--- config.mk ---
export PLATFORM = asap7
export DESIGN_NAME = ice_rdarb
export DESIGN_NICKNAME = d
export VERILOG_FILES = /design/src/rtl/ice_rdarb_pkg.sv /design/src/rtl/ice_rdarb_rr_arb2.sv /design/src/rtl/ice_rdarb.sv
export SDC_FILE = /design/constraint.sdc
export NUM_CORES = 1
export LEC_CHECK = 0
export ABC_AREA = 1
export BUFFER_PORTS_ARGS = -buffer_cell BUFx2_ASAP7_75t_R
export CORE_MARGIN = 0.5
export CORE_UTILIZATION = 40
export CORNER = BC
export CTS_BUF_LIST = BUFx8_ASAP7_75t_R
export CTS_CLUSTER_DIAMETER = 30
export DETAILED_ROUTE_END_ITERATION = 10
export MAX_ROUTING_LAYER = M5
export PLACE_DENSITY = 0.66
export SLEW_MARGIN = 20
export SYNTH_ARGS = -nofsm -noshare
export SYNTH_HDL_FRONTEND = slang
export SYNTH_SLANG_ARGS = --single-unit
--- constraint.sdc ---
# times in ps, capacitances in fF
create_clock -name CLK -period 480 [get_ports CLK]
set_input_delay 96 -clock CLK [delete_from_list [all_inputs] [get_ports CLK]]
set_output_delay 96 -clock CLK [all_outputs]
set_load 5 [all_outputs]
--- src/rtl/ice_rdarb_pkg.sv ---
// ice_rdarb_pkg: shared widths and state encoding for the ICE register read arbiter.
package ice_rdarb_pkg;
  localparam int ICE_AW = 32;
  localparam int ICE_DW = 32;
  localparam int CNT_W  = 16;
  typedef enum logic [1:0] {
    IDLE = 2'b00,
    ADDR = 2'b01,
    ACK  = 2'b10
  } state_e;
endpackage

--- src/rtl/ice_rdarb_rr_arb2.sv ---
// rr_arb2: combinational two-way round-robin picker; last names the port granted most recently.
module rr_arb2 (
  input  logic [1:0] req,
  input  logic       last,
  output logic [1:0] gnt
);
  assign gnt[0] = req[0] & (~req[1] | last);
  assign gnt[1] = req[1] & (~req[0] | ~last);
endmodule

--- src/rtl/ice_rdarb.sv ---
// ice_rdarb: round-robin sequencer of host/trace reads onto the ICE register read bus.
module ice_rdarb
  import ice_rdarb_pkg::*;
#(
  parameter int WAIT_CYC = 1
) (
  input  logic              CLK,
  input  logic              RESB,
  input  logic              REQ0,
  input  logic              REQ1,
  input  logic [ICE_AW-1:0] ADDR0,
  input  logic [ICE_AW-1:0] ADDR1,
  output logic              ACK0,
  output logic              ACK1,
  output logic [ICE_DW-1:0] RDATA0,
  output logic [ICE_DW-1:0] RDATA1,
  output logic [ICE_AW-1:0] ICEIFA,
  input  logic [ICE_DW-1:0] ICEDO,
  output logic              BUSY,
  output logic [CNT_W-1:0]  ACCCNT
);
  localparam logic [3:0] WAIT_LD = 4'(WAIT_CYC - 1);
  logic [1:0]        state_q, state_d;
  logic              last_q, last_d, win_q, win_d;
  logic [3:0]        cnt_q, cnt_d;
  logic [ICE_AW-1:0] ifa_q, ifa_d;
  logic [ICE_DW-1:0] rd0_q, rd0_d, rd1_q, rd1_d;
  logic              ack0_q, ack0_d, ack1_q, ack1_d;
  logic [CNT_W-1:0]  acc_q, acc_d;
  logic [1:0]        gnt;
  logic              in_addr, in_ack, in_idle, take, done;
  rr_arb2 u_arb (
    .req  ({REQ1, REQ0}),
    .last (last_q),
    .gnt  (gnt)
  );
  // the unused encoding 2'b11 behaves as IDLE
  always_comb begin
    in_addr = state_q == ADDR;
    in_ack  = state_q == ACK;
    in_idle = !in_addr && !in_ack;
    take    = in_idle && |gnt;
    done    = in_addr && cnt_q == 4'd0;
    state_d = take ? ADDR : done ? ACK : in_addr ? ADDR : IDLE;
    last_d  = take ? gnt[1] : last_q;
    win_d   = take ? gnt[1] : win_q;
    cnt_d   = take ? WAIT_LD : (in_addr && !done) ? cnt_q - 4'd1 : cnt_q;
    ifa_d   = take ? (gnt[1] ? ADDR1 : ADDR0) : done ? '0 : ifa_q;
    rd0_d   = (done && !win_q) ? ICEDO : rd0_q;
    rd1_d   = (done && win_q) ? ICEDO : rd1_q;
    ack0_d  = done && !win_q;
    ack1_d  = done && win_q;
    acc_d   = acc_q + CNT_W'(done);
  end
  always_ff @(posedge CLK or negedge RESB) begin
    if (!RESB) begin
      state_q <= IDLE;
      last_q  <= 1'b1;
      win_q   <= 1'b0;
      cnt_q   <= '0;
      ifa_q   <= '0;
      rd0_q   <= '0;
      rd1_q   <= '0;
      ack0_q  <= 1'b0;
      ack1_q  <= 1'b0;
      acc_q   <= '0;
    end else begin
      state_q <= state_d;
      last_q  <= last_d;
      win_q   <= win_d;
      cnt_q   <= cnt_d;
      ifa_q   <= ifa_d;
      rd0_q   <= rd0_d;
      rd1_q   <= rd1_d;
      ack0_q  <= ack0_d;
      ack1_q  <= ack1_d;
      acc_q   <= acc_d;
    end
  end
  assign ACK0   = ack0_q;
  assign ACK1   = ack1_q;
  assign RDATA0 = rd0_q;
  assign RDATA1 = rd1_q;
  assign ICEIFA = ifa_q;
  assign BUSY   = in_addr || in_ack;
  assign ACCCNT = acc_q;
endmodule

--- asap7_excerpts/config.mk ---
# Some lines of asap7/config.mk
# A value set with ?= is a default, which the design's own settings replace.
export DONT_USE_CELLS          = *x1p*_ASAP7* *xp*_ASAP7*
export DONT_USE_CELLS          += SDF* ICG*
export PLACE_DENSITY ?= 0.60
export MIN_ROUTING_LAYER       ?= M2
export MIN_CLK_ROUTING_LAYER   ?= M4
export MAX_ROUTING_LAYER       ?= M7
--- asap7_excerpts/tech.lef ---
# Some lines of asap7/lef/asap7_tech_1x_201209.lef
LAYER M1
  TYPE ROUTING ;
  DIRECTION VERTICAL ;
  PITCH 0.036 ;
  WIDTH 0.018 ;
END M1
LAYER M2
  TYPE ROUTING ;
  DIRECTION HORIZONTAL ;
  WIDTH 0.018 ;
  PITCH 0.045 0.036 ;
END M2
LAYER M3
  TYPE ROUTING ;
  DIRECTION VERTICAL ;
  PITCH 0.036 ;
  WIDTH 0.018 ;
END M3
LAYER M4
  TYPE ROUTING ;
  DIRECTION HORIZONTAL ;
  PITCH 0.048 ;
  WIDTH 0.024 ;
END M4
LAYER M5
  TYPE ROUTING ;
  DIRECTION VERTICAL ;
  PITCH 0.048 ;
  WIDTH 0.024 ;
END M5
LAYER M6
  TYPE ROUTING ;
  DIRECTION HORIZONTAL ;
  PITCH 0.064 ;
  WIDTH 0.032 ;
END M6
LAYER M7
  TYPE ROUTING ;
  DIRECTION VERTICAL ;
  PITCH 0.064 ;
  WIDTH 0.032 ;
  TYPE ROUTING ;
  DIRECTION VERTICAL ;
END M7
# Some lines of asap7/lef/asap7sc7p5t_28_R_1x_220121a.lef
SITE asap7sc7p5t
  CLASS CORE ;
  SIZE 0.054 BY 0.270 ;
END asap7sc7p5t
--- asap7_excerpts/setRC.tcl ---
# Some lines of asap7/setRC.tcl
# Resistance in kohm and capacitance in fF, per um of wire. Final timing uses extracted values instead.
set_layer_rc -layer M2 -resistance 4.62311E-02 -capacitance 1.84542E-01
set_layer_rc -layer M3 -resistance 3.63251E-02 -capacitance 1.53955E-01
set_layer_rc -layer M4 -resistance 2.03083E-02 -capacitance 1.89434E-01
set_layer_rc -layer M5 -resistance 1.93005E-02 -capacitance 1.71593E-01
set_layer_rc -layer M6 -resistance 1.18619E-02 -capacitance 1.76146E-01
set_layer_rc -layer M7 -resistance 1.25311E-02 -capacitance 1.47030E-01
set_wire_rc -signal -resistance 3.23151E-02 -capacitance 1.73323E-01
set_wire_rc -clock -resistance 5.13971E-02 -capacitance 1.44549E-01
--- asap7_excerpts/cells.lib ---
/* Parts of the Liberty data used for synthesis and timing (excerpt, values as in the source). It
   holds, for a selection of cell families, the type with the most total area after synthesis of the
   first run. Some cells of the worst setup path after synthesis of the first run are included.
   Delay tables are given for some arcs of that path, cut to the rows and columns near its slews and
   loads. Of an arc's conditions, only those that set its delay on the path are kept. Units and
   nominal conditions, the same in each file, are given once. Everything else is left out. */
/* asap7/lib/NLDM/asap7sc7p5t_AO_RVT_FF_nldm_211120.lib.gz */
library (asap7sc7p5t_AO_RVT_FF_nldm_211120) {
  delay_model : table_lookup;
  capacitive_load_unit (1,ff);
  leakage_power_unit : "1pW";
  time_unit : "1ps";
  voltage_unit : "1V";
  nom_temperature : 0;
  nom_voltage : 0.77;
  operating_conditions (PVT_0P77V_0C) {
    process : 1;
    temperature : 0;
    voltage : 0.77;
  }
  cell (AO21x1_ASAP7_75t_R) {
    area : 0.08748;
    leakage_power () {
      value : 82.0151;
    }
    pin (Y) {
      direction : output;
      function : "(A1 * A2) + (B)";
      max_capacitance : 46.08;
    }
    pin (A1) {
      direction : input;
      capacitance : 0.620008;
    }
    pin (A2) {
      direction : input;
      capacitance : 0.634173;
    }
    pin (B) {
      direction : input;
      capacitance : 0.634463;
    }
  }
}
/* asap7/lib/NLDM/asap7sc7p5t_INVBUF_RVT_FF_nldm_220122.lib.gz */
library (asap7sc7p5t_INVBUF_RVT_FF_nldm_211120) {
  lu_table_template (delay_template_7x7_x1) {
    variable_1 : input_net_transition;
    variable_2 : total_output_net_capacitance;
  }
  cell (BUFx2_ASAP7_75t_R) {
    area : 0.0729;
    pin (Y) {
      direction : output;
      function : "A";
      max_capacitance : 92.16;
      timing () {
        related_pin : "A";
        timing_sense : positive_unate;
        timing_type : combinational;
        cell_rise (delay_template_7x7_x1) {
          index_1 ("10, 20, 40");
          index_2 ("5.76, 11.52, 23.04");
          values ( \
            "20.7855, 28.5441, 43.7948", \
            "23.4934, 31.2509, 46.5124", \
            "27.2907, 35.1222, 50.3904" \
          );
        }
      }
    }
    pin (A) {
      direction : input;
      capacitance : 0.577042;
    }
  }
  cell (INVx1_ASAP7_75t_R) {
    area : 0.04374;
    pin (Y) {
      direction : output;
      function : "!A";
      max_capacitance : 46.08;
      timing () {
        related_pin : "A";
        timing_sense : negative_unate;
        timing_type : combinational;
        cell_rise (delay_template_7x7_x1) {
          index_1 ("10, 20, 40");
          index_2 ("1.44, 2.88, 5.76");
          values ( \
            "8.77241, 12.5882, 20.1878", \
            "11.5546, 16.0743, 23.6779", \
            "15.3862, 21.4407, 30.6086" \
          );
        }
        cell_fall (delay_template_7x7_x1) {
          index_1 ("5, 10");
          index_2 ("1.44, 2.88");
          values ( \
            "6.37879, 9.72935", \
            "7.93671, 11.3697" \
          );
        }
      }
    }
    pin (A) {
      direction : input;
      capacitance : 0.683716;
    }
  }
}
/* asap7/lib/NLDM/asap7sc7p5t_OA_RVT_FF_nldm_211120.lib.gz */
library (asap7sc7p5t_OA_RVT_FF_nldm_211120) {
  lu_table_template (delay_template_7x7_x1) {
    variable_1 : input_net_transition;
    variable_2 : total_output_net_capacitance;
  }
  cell (OA21x2_ASAP7_75t_R) {
    area : 0.10206;
    pin (Y) {
      direction : output;
      function : "(A1 * B) + (A2 * B)";
      max_capacitance : 92.16;
      timing () {
        related_pin : "A1";
        timing_sense : positive_unate;
        timing_type : combinational;
        cell_fall (delay_template_7x7_x1) {
          index_1 ("5, 10");
          index_2 ("1.44, 2.88, 5.76");
          values ( \
            "16.9888, 19.4744, 23.5925", \
            "18.0556, 20.5361, 24.6566" \
          );
        }
      }
    }
    pin (A1) {
      direction : input;
      capacitance : 0.618357;
    }
    pin (A2) {
      direction : input;
      capacitance : 0.64849;
    }
    pin (B) {
      direction : input;
      capacitance : 0.636321;
    }
  }
  cell (OAI21x1_ASAP7_75t_R) {
    area : 0.11664;
    leakage_power () {
      value : 91.5746;
    }
    pin (Y) {
      direction : output;
      function : "(!A1 * !A2) + (!B)";
      max_capacitance : 46.08;
      timing () {
        related_pin : "A2";
        timing_sense : negative_unate;
        timing_type : combinational;
        cell_fall (delay_template_7x7_x1) {
          index_1 ("20, 40");
          index_2 ("0.72, 1.44");
          values ( \
            "8.36556, 10.1542", \
            "10.1684, 12.3779" \
          );
        }
      }
      timing () {
        related_pin : "B";
        timing_sense : negative_unate;
        timing_type : combinational;
        when : "(!A1 * A2)";
        cell_rise (delay_template_7x7_x1) {
          index_1 ("5, 10, 20");
          index_2 ("0.72, 1.44");
          values ( \
            "4.5153, 5.54415", \
            "5.77036, 7.0775", \
            "7.50921, 9.28714" \
          );
        }
      }
    }
    pin (A1) {
      direction : input;
      capacitance : 1.23921;
    }
    pin (A2) {
      direction : input;
      capacitance : 1.07892;
    }
    pin (B) {
      direction : input;
      capacitance : 1.37889;
    }
  }
}
/* asap7/lib/NLDM/asap7sc7p5t_SIMPLE_RVT_FF_nldm_211120.lib.gz */
library (asap7sc7p5t_SIMPLE_RVT_FF_nldm_250407) {
  cell (NOR2x1_ASAP7_75t_R) {
    area : 0.08748;
    cell_leakage_power : 45.8729;
    leakage_power () {
      value : 45.8729;
    }
    pin (Y) {
      direction : output;
      function : "(!A * !B)";
      max_capacitance : 46.08;
    }
    pin (A) {
      direction : input;
      capacitance : 1.08944;
    }
    pin (B) {
      direction : input;
      capacitance : 1.10419;
    }
  }
}
/* asap7/lib/NLDM/asap7sc7p5t_SEQ_RVT_FF_nldm_220123.lib */
library (asap7sc7p5t_SEQ_RVT_FF_nldm_220123) {
  cell (DFFASRHQNx1_ASAP7_75t_R) {
    area : 0.37908;
    leakage_power () {
      value : 190.671;
    }
    pin (QN) {
      direction : output;
      function : "IQN";
      max_capacitance : 46.08;
    }
    pin (CLK) {
      direction : input;
      capacitance : 0.503152;
    }
    pin (D) {
      direction : input;
      capacitance : 0.623429;
    }
    pin (RESETN) {
      direction : input;
      capacitance : 0.802909;
    }
    pin (SETN) {
      direction : input;
      capacitance : 1.16446;
    }
    ff (IQN,IQNN) {
      clear : "!SETN";
      clocked_on : "CLK";
      next_state : "!D";
      preset : "!RESETN";
    }
  }
}
After elaboration in Yosys (flattened, before gate mapping)
Index checks and enable logic that the tools add are counted.
{ "op_classes": {"n_reduce_logical": 15, "mux": 8, "bitwise": 7, "addsub": 2, "n_eq_ne": 2} }
{ "ops": {"columns": ["operator", "n"], "rows": [
  ["32-bit 2-to-1 mux", 3],
  ["16-bit by 1-bit adder with 16-bit output", 1],
  ["4-bit 2-to-1 mux", 2],
  ["1-bit logical AND", 6],
  ["1-bit logical NOT", 4],
  ["4-bit logical NOT", 1],
  ["2-bit 2-to-1 mux", 2],
  ["2-bit nonzero test", 2],
  ["4-bit by 1-bit subtractor with 4-bit output, second input constant", 1],
  ["1-bit inverter", 3],
  ["1-bit bitwise AND", 2],
  ["2-bit by 1-bit equality test with 1-bit output, second input constant", 1],
  ["2-bit equality test, second input constant", 1],
  ["1-bit bitwise OR", 2],
  ["2-bit OR reduction", 1],
  ["1-bit logical OR", 1],
  ["1-bit 2-to-1 mux", 1]
]} }
{ "totals": {"in_bits": 100, "reg_bits": 122, "out_inout_bits": 115} }

Logic depth before layout (Yosys ltp)
Gate-level depths: netlist of the first run.
{ "depth": {"ltp_word": 6, "depth_mapped": 7, "depth_no_buf": 7} }

By module
From an unflattened synthesis of the first run, not the netlist that was laid out.
{ "hier_totals": {"hier_cells": 580, "area_unflattened_um2": 85.905} }
{ "modules_own_cells": {"columns": ["module", "seq_area_each_um2", "n_inst", "area_per_inst_um2", "cells_per_inst"], "rows": [
  ["ice_rdarb", 46.248, 1, 85.497, 575],
  ["rr_arb2", 0.000, 1, 0.408, 5]
]} }

Worst setup path after synthesis of the first run
Ideal clock, no wire load.
{ "synth_timing": {"path_type": "input port to flip-flop", "startpoint": "in REQ0", "endpoint": "reg ifa_q[0] (netlist: ICEIFA[0])", "path_buffers": 1, "required_ps": 464.7, "cell_stages": 6, "setup_slack_ps": 273.9, "setup_ps": 15.3, "arrival_time_ps": 190.9, "path_cell_list": "INVx1 OA21x2 INVx1 BUFx2 OAI21x1 OAI21x1"} }
{ "synth_between": {"elab_chain_len": 6, "elab_cells_between_ends": 9} }
{ "synth_lines": {"columns": ["element", "line_no", "rtl"], "rows": [
  ["from (decl)", "ice_rdarb.sv:9", "input logic REQ0,"],
  ["1-bit inverter", "ice_rdarb_rr_arb2.sv:8", "assign gnt[1] = req[1] & (~req[0] | ~last);"],
  ["1-bit bitwise OR", "ice_rdarb_rr_arb2.sv:8", null],
  ["1-bit bitwise AND", "ice_rdarb_rr_arb2.sv:8", null],
  ["2-bit OR reduction", "ice_rdarb.sv:42", "take = in_idle && |gnt;"],
  ["1-bit logical AND", "ice_rdarb.sv:42", null],
  ["32-bit 2-to-1 mux / 2-bit nonzero test (equally long branches)", null, null],
  ["to (signal assigned)", "ice_rdarb.sv:72", "ifa_q <= ifa_d;"],
  ["to (decl)", "ice_rdarb.sv:26", "logic [ICE_AW-1:0] ifa_q, ifa_d;"]
]} }
Parallel ways exist; a longest one is shown, timed or not.
A chain may end at the register's enable or synchronous reset.

Final worst setup path of the first run
{ "layout_timing": {"startpoint": "reg acc_q[1] (netlist: ACCCNT[1])", "endpoint": "out ACCCNT[1]"} }
{ "layout_lines": {"columns": ["element", "line_no", "rtl"], "rows": [
  ["from (decl)", "ice_rdarb.sv:29", "logic [CNT_W-1:0] acc_q, acc_d;"],
  ["from (signal assigned)", "ice_rdarb.sv:66", "acc_q <= '0;"],
  ["from (signal assigned)", "ice_rdarb.sv:77", "acc_q <= acc_d;"],
  ["to (decl)", "ice_rdarb.sv:20", "output logic [CNT_W-1:0] ACCCNT"]
]} }
No word-level cell between the ends.

Cells and area after synthesis of the first run, for the excerpt's cell types
{ "synth_cells_by_type": {"columns": ["cell_type", "n", "total_area_um2"], "rows": [
  ["DFFASRHQNx1", 122, 46.248],
  ["OAI21x1", 67, 7.815],
  ["NOR2x1", 74, 6.474],
  ["AO21x1", 69, 6.036],
  ["INVx1", 128, 5.599],
  ["OA21x2", 34, 3.470],
  ["BUFx2", 14, 1.021],
  ["other types (15)", 75, 9.010],
  ["total", 583, 85.672]
]} }

Slew, load and delay along the worst setup path after synthesis of the first run
Ideal clock, no wire load.
{ "synth_launch": {"path_type": "input port to flip-flop", "port_arrival_ps": 96.0} }
{ "synth_path_arcs": {"columns": ["cell_type", "pins", "edge_in_out", "input_transition_ps", "fanout", "load_fF", "arc_delay_ps", "out_arrival_ps"], "rows": [
  ["INVx1", "A to Y", "rise to fall", 0.0, 2, 1.86, 5.8, 101.8],
  ["OA21x2", "A1 to Y", "fall to fall", 9.7, 7, 4.36, 22.6, 124.4],
  ["INVx1", "A to Y", "fall to rise", 15.3, 5, 3.89, 17.1, 141.5],
  ["BUFx2", "A to Y", "rise to rise", 26.0, 10, 10.78, 31.4, 172.9],
  ["OAI21x1", "A2 to Y", "rise to fall", 34.9, 1, 1.38, 11.6, 184.5],
  ["OAI21x1", "B to Y", "fall to rise", 14.7, 1, 0.62, 6.4, 190.9]
]} }
{ "synth_capture": {"arrival_time_ps": 190.9, "required_ps": 464.7, "setup_slack_ps": 273.9} }

==> reports/qor.yml, run 1 <==
status: "finished clean"
min_period_ps: 250
synth-seq-cells: 122
cts_buffer_depth: 2
crit_chain: "INVx1 > BUFx2"
rows: 54
die_area_um2: 244
setup_slack_ps: 230
synthArstFlopShare: 1.00
fin_worst_skew_ps: 4.01
finalWirelength_um: 1710
cap_violations: 0
dp_hpwl_um: 1250
gp_congestion: 0.576
final_max_slew_viol_count: 0
ant_nets: 0
combPwrFrac: 0.533
area_growth_syn_to_layout_pct: 32.5
regArea_um2: 46.2
cts_setup_buffers: 0
drive_gt1_frac: 0.340
power.density_nw_per_um2: 20300
vias: 5963
fin_area_um2: 114
p_sw_mw: 1.04
vias_per_cell: 5.73
cp-start-kind: "flop"
pwr-share-seq: 0.312
ir_worst_vdd_uv: 5580
max_slew_margin: 0.346
setup_tns_ps: 0
htree_levels: 4
synth.yosys.seq_area_share: 0.540
diodes: 0
critPathCaptureType: "output pin"
hold_ws_ps: 37.9
cp_max_fo: 4
cts.hold.buffers_added: 0
grt.total_usage: 0.115
internal-power_mw: 1.27
worstSetupPathType: "flop to output pin"
synth.cell_area_um2: 85.7
grt_pass1_wl_um: 2800
synth_ff_type: "DFFASRHQNx1"
clkPwrFrac: 0.155
die_w_um: 15.6
synth.distinct_cells: 22
start_util: 0.403
finalHoldViolCount: 0
wl_per_cell_um: 1.65
dp.cells: 1004
grt-ovfl-total: 0
instances_no_fill: 1040
multiInputGateArea_um2: 31.2
dr.pass1.iters: 2
nets: 1019
period_share: 0.521
fillerInstances: 1190
grt_max_degree: 78
cp_data_arrival_time_ps: 154
power_mw: 2.31
fin_util: 0.534
cts.sinks: 122
core_um2: 213
drt-initial-drc-count: 119
rsz0062_at_grt: "no"
clockRootBuffer: "BUFx8"
cts_tree: "built"
p_sw_frac: 0.449
critPathSlowestCell: "DFFASRHQNx1"
cts-resized-gates: 0
setup_viol: 0
clk_latency_ps: 48
io_pins: 215
synth_cells: 583
synth.avg_cell_area_um2: 0.147
pre_cts_slack_ps: 203
max_stage_delay_ps: 59
worst_slew_pin_slew_ps: 209
numPortBuffers: 214
clk_pin_slew_worst_paths_ps: 13
placed_cell_area_um2: 108
p_leak_nw: 49.5
dieHeight_um: 15.6
required_ps: 384
yosysWarnings: 1
hold_path_class: "flop to flop"
cts_buffers: 17
fmax_ghz: 4.00
drc: 0
grt_pass1_vias: 5905
==> cell usage after synthesis, types with 4 or more instances <==
cell type,number,area [µm²]
AND2x2,7,0.612
AND3x1,4,0.350
AND4x1,4,0.408
AO21x1,69,6.04
BUFx2,14,1.02
BUFx3,6,0.525
BUFx6f,7,1.02
DFFASRHQNx1,122,46.2
INVx1,128,5.60
NAND2x1,17,1.49
NAND3x1,4,0.642
NOR2x1,74,6.47
OA21x2,34,3.47
OAI21x1,67,7.81
XOR2x2,14,2.25
==> critical path: cells and delay by family (launching register included) <==
kind | cells | cell delay, ps
buf+inv | 2 | 47
flops | 1 | 59
==> layout make-up <==
cell class / count / share of cell area
Tie cell: 122 / 0.0470
Clock inverter: 15 / 0.0143
Clock buffer: 17 / 0.0262
Inverter: 129 / 0.0498
Multi-Input combinational cell: 304 / 0.275
Tap cell: 108 / 0.0277
Sequential cell: 122 / 0.407
Timing Repair Buffer: 223 / 0.153
==> cell families after synthesis <==
group | after synthesis | share of synthesized area
AO/OA/AOI/OAI | 173 | 0.207
buffers and inverters | 156 | 0.0960
flip-flops | 122 | 0.540
AND/OR/NAND/NOR | 117 | 0.131
XOR/XNOR | 14 | 0.0262
other | 1 | 0.000511
==> power by group through the flow <==
stage	clock network, mW	logic (mW)	registers [mW]
floorplan	0	0.984	0.713
global placement	0	1.20	0.727
detailed placement	0	1.21	0.727
CTS	0.362	1.21	0.721
global route	0.376	1.28	0.731
finish	0.357	1.23	0.720
==> metal layers <==
metal	wire length (µm)	track usage	vias to the layer above
M2	677	0.209	3144
M1	-	-	2346
M6	0	-	0
M3	774	0.158	347
M4	149	0.0324	126
M5	111	0.0393	0
M7	0	-	-
==> state kept, by name (all words and copies together) (netlist names) <==
register / count
ICEIFA: 32
RDATA0: 32
RDATA1: 32
ACCCNT: 16
cnt_q: 4
state_q: 2
ACK0: 1
ACK1: 1
last_q: 1
win_q: 1
==> path summary, 6_finish.rpt <==
| kind | startpoint | to | slack (ps) | depth (start not counted) |
|---|---|---|---|---|
| setup / recovery | ACCCNT[1]$_DFF_PN0_ | ACCCNT[1] | 230 | 2 |
| hold / removal | ICEIFA[9]$_DFFE_PN0P_ | ICEIFA[9]$_DFFE_PN0P_ | 38 | 1 |
| setup reg to reg | cnt_q[0]$_DFFE_PN0P_ | ICEIFA[11]$_DFFE_PN0P_ | 239 | 5 |
| hold reg to reg | ICEIFA[9]$_DFFE_PN0P_ | ICEIFA[9]$_DFFE_PN0P_ | 38 | 1 |
| max in group asynchronous | RESB | ICEIFA[13]$_DFFE_PN0P_ | 310 | 2 |
| min in group asynchronous | RESB | ICEIFA[14]$_DFFE_PN0P_ | 73 | 1 |
==> cells in the final DEF, fill, tap and decap left out <==
cell type and instances:
TIEHIx1 122, AOI211x1 1, INVx3 4, NAND2x1 17, AOI21x1 2, INVx4 3
NAND3x2 1, INVx2 1, AND2x2 7, CKINVDCx6p67 1, OA21x2 34, BUFx2 213
AND4x1 4, DFFASRHQNx1 122, AND3x2 2, AND3x1 2, INVx5 7, BUFx3 6
NOR2x2 3, NOR3x1 3, OAI21x1 67, NOR2x1 74, NAND3x1 4, BUFx8 17
AO21x1 69, INVx1 128, BUFx16f 4, XOR2x2 14
No activity file was read; power rests on OpenSTA's default activity.
==> inputs of run 2 (changes only) <==
Clock period 480 ps to 260 ps, I/O delays scaled along.
==> run 2 against run 1 <==
Global-route usage increased by 0.080 points. Clock power increased by 76%. Register-to-register slack got worse by 200 ps. First-iteration DRC count decreased by 29%. Final cell count increased by 0.58%. Clock skew decreased by 0.37 ps. Sequential power increased by 85%. Hold slack got worse by 25 ps. Worst setup slack got worse by 190 ps. Critical path depth increased by 4. Combinational power increased by 84%. Largest power group unchanged. Highest routed layer unchanged.
==> reports/qor.yml, run 2 (synthesis gave the netlist of run 1 again) <==
cap_violations: 0  # unchanged
vias_per_cell: 5.78  # was 5.73
cp_max_fo: 65  # was 4
fin_util: 0.532  # was 0.534
cts.sinks: 122  # unchanged
wl_m3_um: 780  # was 774 µm
ir_worst_vdd_uv: 9430  # was 5580 µV
start_util: 0.403  # unchanged
fin_area_um2: 113  # was 114 µm²
power_mw: 4.21  # was 2.31 mW
fmax_ghz: 4.55
cts_buffer_depth: 2  # unchanged
cts_setup_buffers: 0  # unchanged
hold_ws_ps: 12.7  # was 37.9 ps
fin_worst_skew_ps: 3.64  # was 4.01 ps
area_growth_syn_to_layout_pct: 32.1  # was 32.5%
placed_cell_area_um2: 109  # was 108 µm²
routedLengthm2_um: 652  # was 677 µm
cts-resized-gates: 0  # unchanged
grt_pass1_wl_um: 2810  # was 2800 µm
clk_pin_slew_worst_paths_ps: 12  # was 13 ps
grt-ovfl-total: 0  # unchanged
critPathCaptureType: "flop"  # was output pin
finalWirelength_um: 1700  # was 1710 µm
clockRootBuffer: "BUFx8"  # unchanged
p_leak_nw: 49.0  # was 49.5 nW
setup_tns_ps: 0  # unchanged
cp-start-kind: "flop"  # unchanged
core_um2: 213  # unchanged
cp_data_arrival_time_ps: 251  # was 154 ps
final_max_slew_viol_count: 0  # unchanged
cts_buffers: 17  # unchanged
htree_levels: 4  # unchanged
power.density_nw_per_um2: 37200  # was 20300 nW/µm²
worstSetupPathType: "flop to flop"  # was flop to output pin
clk_latency_ps: 47  # was 48 ps
die_area_um2: 244  # unchanged
drive_gt1_frac: 0.341  # was 0.340
dr.pass1.iters: 2  # unchanged
io_pins: 215  # unchanged
layout_common_cells: "BUFx2, INVx1, DFFASRHQNx1, TIEHIx1, NOR2x1"  # unchanged
setup_viol: 0  # unchanged
required_ps: 291  # was 384 ps
grt.total_usage: 0.115  # about the same
final_common_cell: "BUFx2"  # unchanged
wl_per_cell_um: 1.63  # was 1.65 µm
drc: 0  # unchanged
diodes: 0  # unchanged
gp_congestion: 0.599  # was 0.576
ant_nets: 0  # unchanged
die_w_um: 15.6  # unchanged
grt_max_degree: 66  # was 78
grt_pass1_vias: 5912  # was 5905
dp_hpwl_um: 1300  # was 1250 µm
numPortBuffers: 214  # unchanged
cts_tree: "built"  # unchanged
dieHeight_um: 15.6  # unchanged
min_period_ps: 220
routed-wl-m4_um: 178  # was 149 µm
period_share: 0.845
vias: 6051  # was 5963
max_slew_margin: 0.596  # was 0.346
drt-initial-drc-count: 85  # was 119
cts.hold.buffers_added: 0  # unchanged
hold_path_class: "primary input to asynchronous set/reset pin"  # was flop to flop
finalHoldViolCount: 0  # unchanged
rsz0062_at_grt: "no"  # unchanged
rows: 54  # unchanged
worst_slew_pin_slew_ps: 129  # was 209 ps
nets: 1026  # was 1019
status: "finished clean"  # unchanged
-- run 2: cell count changes in the layout (fill, tap and decap cells not counted), sizes merged --
cell     before  now
BUF         240  248
CKINVDC       1    0
INV         143  142
-- run 2: metrics by stage --
stage                     worst slack (ps)  cells
after CTS                             54.1   1046
after detailed placement              59.1   1015
after global placement                63.0   1015
final                                 40.4   1046
after global routing                  35.5   1046
after floorplan                       70.7    704
-- run 2: layout make-up --
type                            count  area, µm²
Inverter                          129       5.66
Tap cell                          108       3.15
Clock buffer                       18       3.15
Multi-Input combinational cell    304       31.2
Sequential cell                   122       46.2
Timing Repair Buffer              230       17.4
Tie cell                          122       5.34
Fill cell                        1219       99.4
Clock inverter                     13      0.991
-- run 2: worst paths after layout --
check / from / to / slack [ps] / cells past startpoint
setup reg to reg: cnt_q[0]$_DFFE_PN0P_ / RDATA1[29]$_DFFE_PN0P_ / 40 / 6
hold / removal: RESB / RDATA0[15]$_DFFE_PN0P_ / 13 / 1
min in group CLK: ADDR1[4] / ICEIFA[4]$_DFFE_PN0P_ / 17 / 3
max in group asynchronous: RESB / ACCCNT[8]$_DFF_PN0_ / 173 / 2
hold reg to reg: ICEIFA[23]$_DFFE_PN0P_ / ICEIFA[23]$_DFFE_PN0P_ / 38 / 1
setup / recovery: cnt_q[0]$_DFFE_PN0P_ / RDATA1[29]$_DFFE_PN0P_ / 40 / 6
-- run 2: power by group --
part	total [mW]	switching [mW]	internal, mW
clock network	0.627	0.292	0.336
logic	2.26	1.35	0.904
registers	1.33	0.232	1.10
total	4.21	1.88	2.34
-- run 2: critical path, cell delays in order (launching register included) --
cell         delay [ps]
DFFASRHQNx1          56
NAND2x1              22
NOR2x2               19
AND3x2               17
BUFx6f               20
NOR2x1               18
AO21x1               15
-- run 2: per-layer routing --
metal,GRT usage,part of all wire,vias up
M1,-,-,2359
M2,0.205,0.38,3179
M3,0.166,0.46,382
M4,0.0374,0.10,131
M5,0.0319,0.052,0
M6,-,0,0
M7,-,0,-
==> inputs of run 3 (changes only) <==
Clock period 260 ps to 220 ps, I/O delays scaled along.
==> run 3 against run 2 <==
Via count rose by 0.55%. Register-to-register slack got worse by 16 ps. Clock power rose by 28%. Total power rose by 20%. Worst setup slack got worse by 18 ps. First-iteration DRC count rose to 2.7 times the previous value. Global-route usage fell by 0.27 points. Clock-buffer cell count rose by 2. Critical endpoint is now ACCCNT[1]. Largest cell class unchanged.
==> reports/qor.yml, run 3 (synthesis gave the netlist of run 1 again) <==
cts.sinks: 122  # unchanged
period_share: 0.899
setup_tns_ps: 0  # unchanged
dieHeight_um: 15.6  # unchanged
core_um2: 213  # unchanged
final_common_cell: "BUFx2"  # unchanged
start_util: 0.403  # unchanged
fillerInstances: 1162  # was 1219
grt-ovfl-total: 0  # unchanged
numPortBuffers: 214  # unchanged
hold_ws_ps: 2.32  # was 12.7 ps
cts-resized-gates: 0  # unchanged
routedLengthm2_um: 663  # was 652 µm
cp_max_fo: 4  # was 65
clk_latency_ps: 47  # about the same
grt_pass1_vias: 5907  # was 5912
dp_hpwl_um: 1300  # about the same
regArea_um2: 46.2  # unchanged
multiInputGateArea_um2: 31.2  # unchanged
grt_pass1_wl_um: 2780  # was 2810 µm
diodes: 0  # unchanged
finalHoldViolCount: 0  # unchanged
rsz0062_at_grt: "no"  # unchanged
drc: 0  # unchanged
cts_tree: "built"  # unchanged
ant_nets: 0  # unchanged
grt.total_usage: 0.113  # was 0.115
die_area_um2: 244  # unchanged
cts_buffers: 17  # unchanged
fin_area_um2: 114  # was 113 µm²
htree_levels: 4  # unchanged
vias_per_cell: 5.79  # was 5.78
cts_setup_buffers: 0  # unchanged
cp_data_arrival_time_ps: 154  # was 251 ps
required_ps: 176  # was 291 ps
routed-wl-m4_um: 161  # was 178 µm
nets: 1030  # was 1026
layout_common_cells: "BUFx2, INVx1, DFFASRHQNx1, TIEHIx1, NOR2x1"  # unchanged
clockRootBuffer: "BUFx8"  # unchanged
wl_m3_um: 763  # was 780 µm
clk_pin_slew_worst_paths_ps: 13  # was 12 ps
hold_path_class: "primary input to asynchronous set/reset pin"  # unchanged
cts.hold.buffers_added: 0  # unchanged
rows: 54  # unchanged
io_pins: 215  # unchanged
fmax_ghz: 5.06
worstSetupPathType: "flop to output pin"  # was flop to flop
status: "finished clean"  # unchanged
gp_congestion: 0.568  # was 0.599
finalWirelength_um: 1670  # was 1700 µm
dr.pass1.iters: 2  # unchanged
wl_per_cell_um: 1.59  # was 1.63 µm
final_max_slew_viol_count: 0  # unchanged
max_slew_margin: 0.662  # was 0.596
power.density_nw_per_um2: 44100  # was 37200 nW/µm²
critPathCaptureType: "output pin"  # was flop
setup_viol: 0  # unchanged
area_growth_syn_to_layout_pct: 33.4  # was 32.1%
vias: 6084  # was 6051
fin_worst_skew_ps: 3.48  # was 3.64 ps
drive_gt1_frac: 0.347  # was 0.341
grt_max_degree: 39  # was 66
worst_slew_pin_slew_ps: 108  # was 129 ps
placed_cell_area_um2: 110  # was 109 µm²
min_period_ps: 198
die_w_um: 15.6  # unchanged
p_leak_nw: 50.0  # was 49.0 nW
cp-start-kind: "flop"  # unchanged
cap_violations: 0  # unchanged
cts_buffer_depth: 2  # unchanged
drt-initial-drc-count: 232  # was 85
ir_worst_vdd_uv: 11200  # was 9430 µV
-- run 3: changes by cell type in the layout (fill, tap and decap cells not counted), moves of 2 or more --
| cell | previous run | this run |
|---|---|---|
| BUFx6f | 7 | 10 |
| BUFx8 | 18 | 20 |
| INVx1 | 131 | 128 |
| INVx2 | 3 | 1 |
| INVx3 | 1 | 3 |
| INVx4 | 3 | 1 |
| INVx5 | 4 | 6 |
-- run 3: power breakdown --
| part | switching [mW] | total (mW) | internal, mW |
|---|---|---|---|
| logic | 1.60 | 2.67 | 1.07 |
| clock network | 0.362 | 0.804 | 0.442 |
| registers | 0.271 | 1.57 | 1.29 |
| total | 2.23 | 5.04 | 2.80 |
-- run 3: final timing paths --
check | cells after the start | to | start | slack (ps)
worst min register to register | 1 | ICEIFA[27]$_DFFE_PN0P_ | ICEIFA[27]$_DFFE_PN0P_ | 38
worst max-delay path | 2 | ACCCNT[1] | ACCCNT[1]$_DFF_PN0_ | 22
worst min-delay path | 1 | RDATA0[15]$_DFFE_PN0P_ | RESB | 2
max in group asynchronous | 2 | ACCCNT[12]$_DFF_PN0_ | RESB | 143
min in group CLK | 3 | ICEIFA[5]$_DFFE_PN0P_ | ADDR1[5] | 9
worst max register to register | 6 | ACCCNT[14]$_DFF_PN0_ | cnt_q[2]$_DFFE_PN0P_ | 25
-- run 3: per-stage QoR --
stage                     total power [mW]  setup WS, ps   util  cells
after floorplan                       3.70          30.7      -    704
after global placement                4.25          29.3  0.515   1019
after detailed placement              4.27          27.8  0.515   1019
after CTS                             5.07          21.2  0.538   1050
after global routing                  5.22          15.4  0.538   1050
final                                 5.04          22.3  0.538   1050
-- run 3: area by class of cell --
type                       count  area share
sequential                   122       0.405
multi-input combinational    304       0.273
tie                          122      0.0467
clock buffer                  20      0.0306
clock inverter                11      0.0108
tap                          108      0.0276
timing repair buffer         234       0.157
inverter                     129      0.0495
-- run 3: worst max-delay path, cell delays in order (launching register included) --
cell	delay (ps)
DFFASRHQNx1	58
INVx1	23
BUFx2	24
-- run 3: metal layers --
layer  part of all wire  track usage  up-vias
M1                    -            -     2367
M2                 0.40        0.211     3225
M3                 0.46        0.158      369
M4                0.096       0.0335      123
M5                0.050       0.0286        0
M6                    0            -        0
M7                    0            -        -
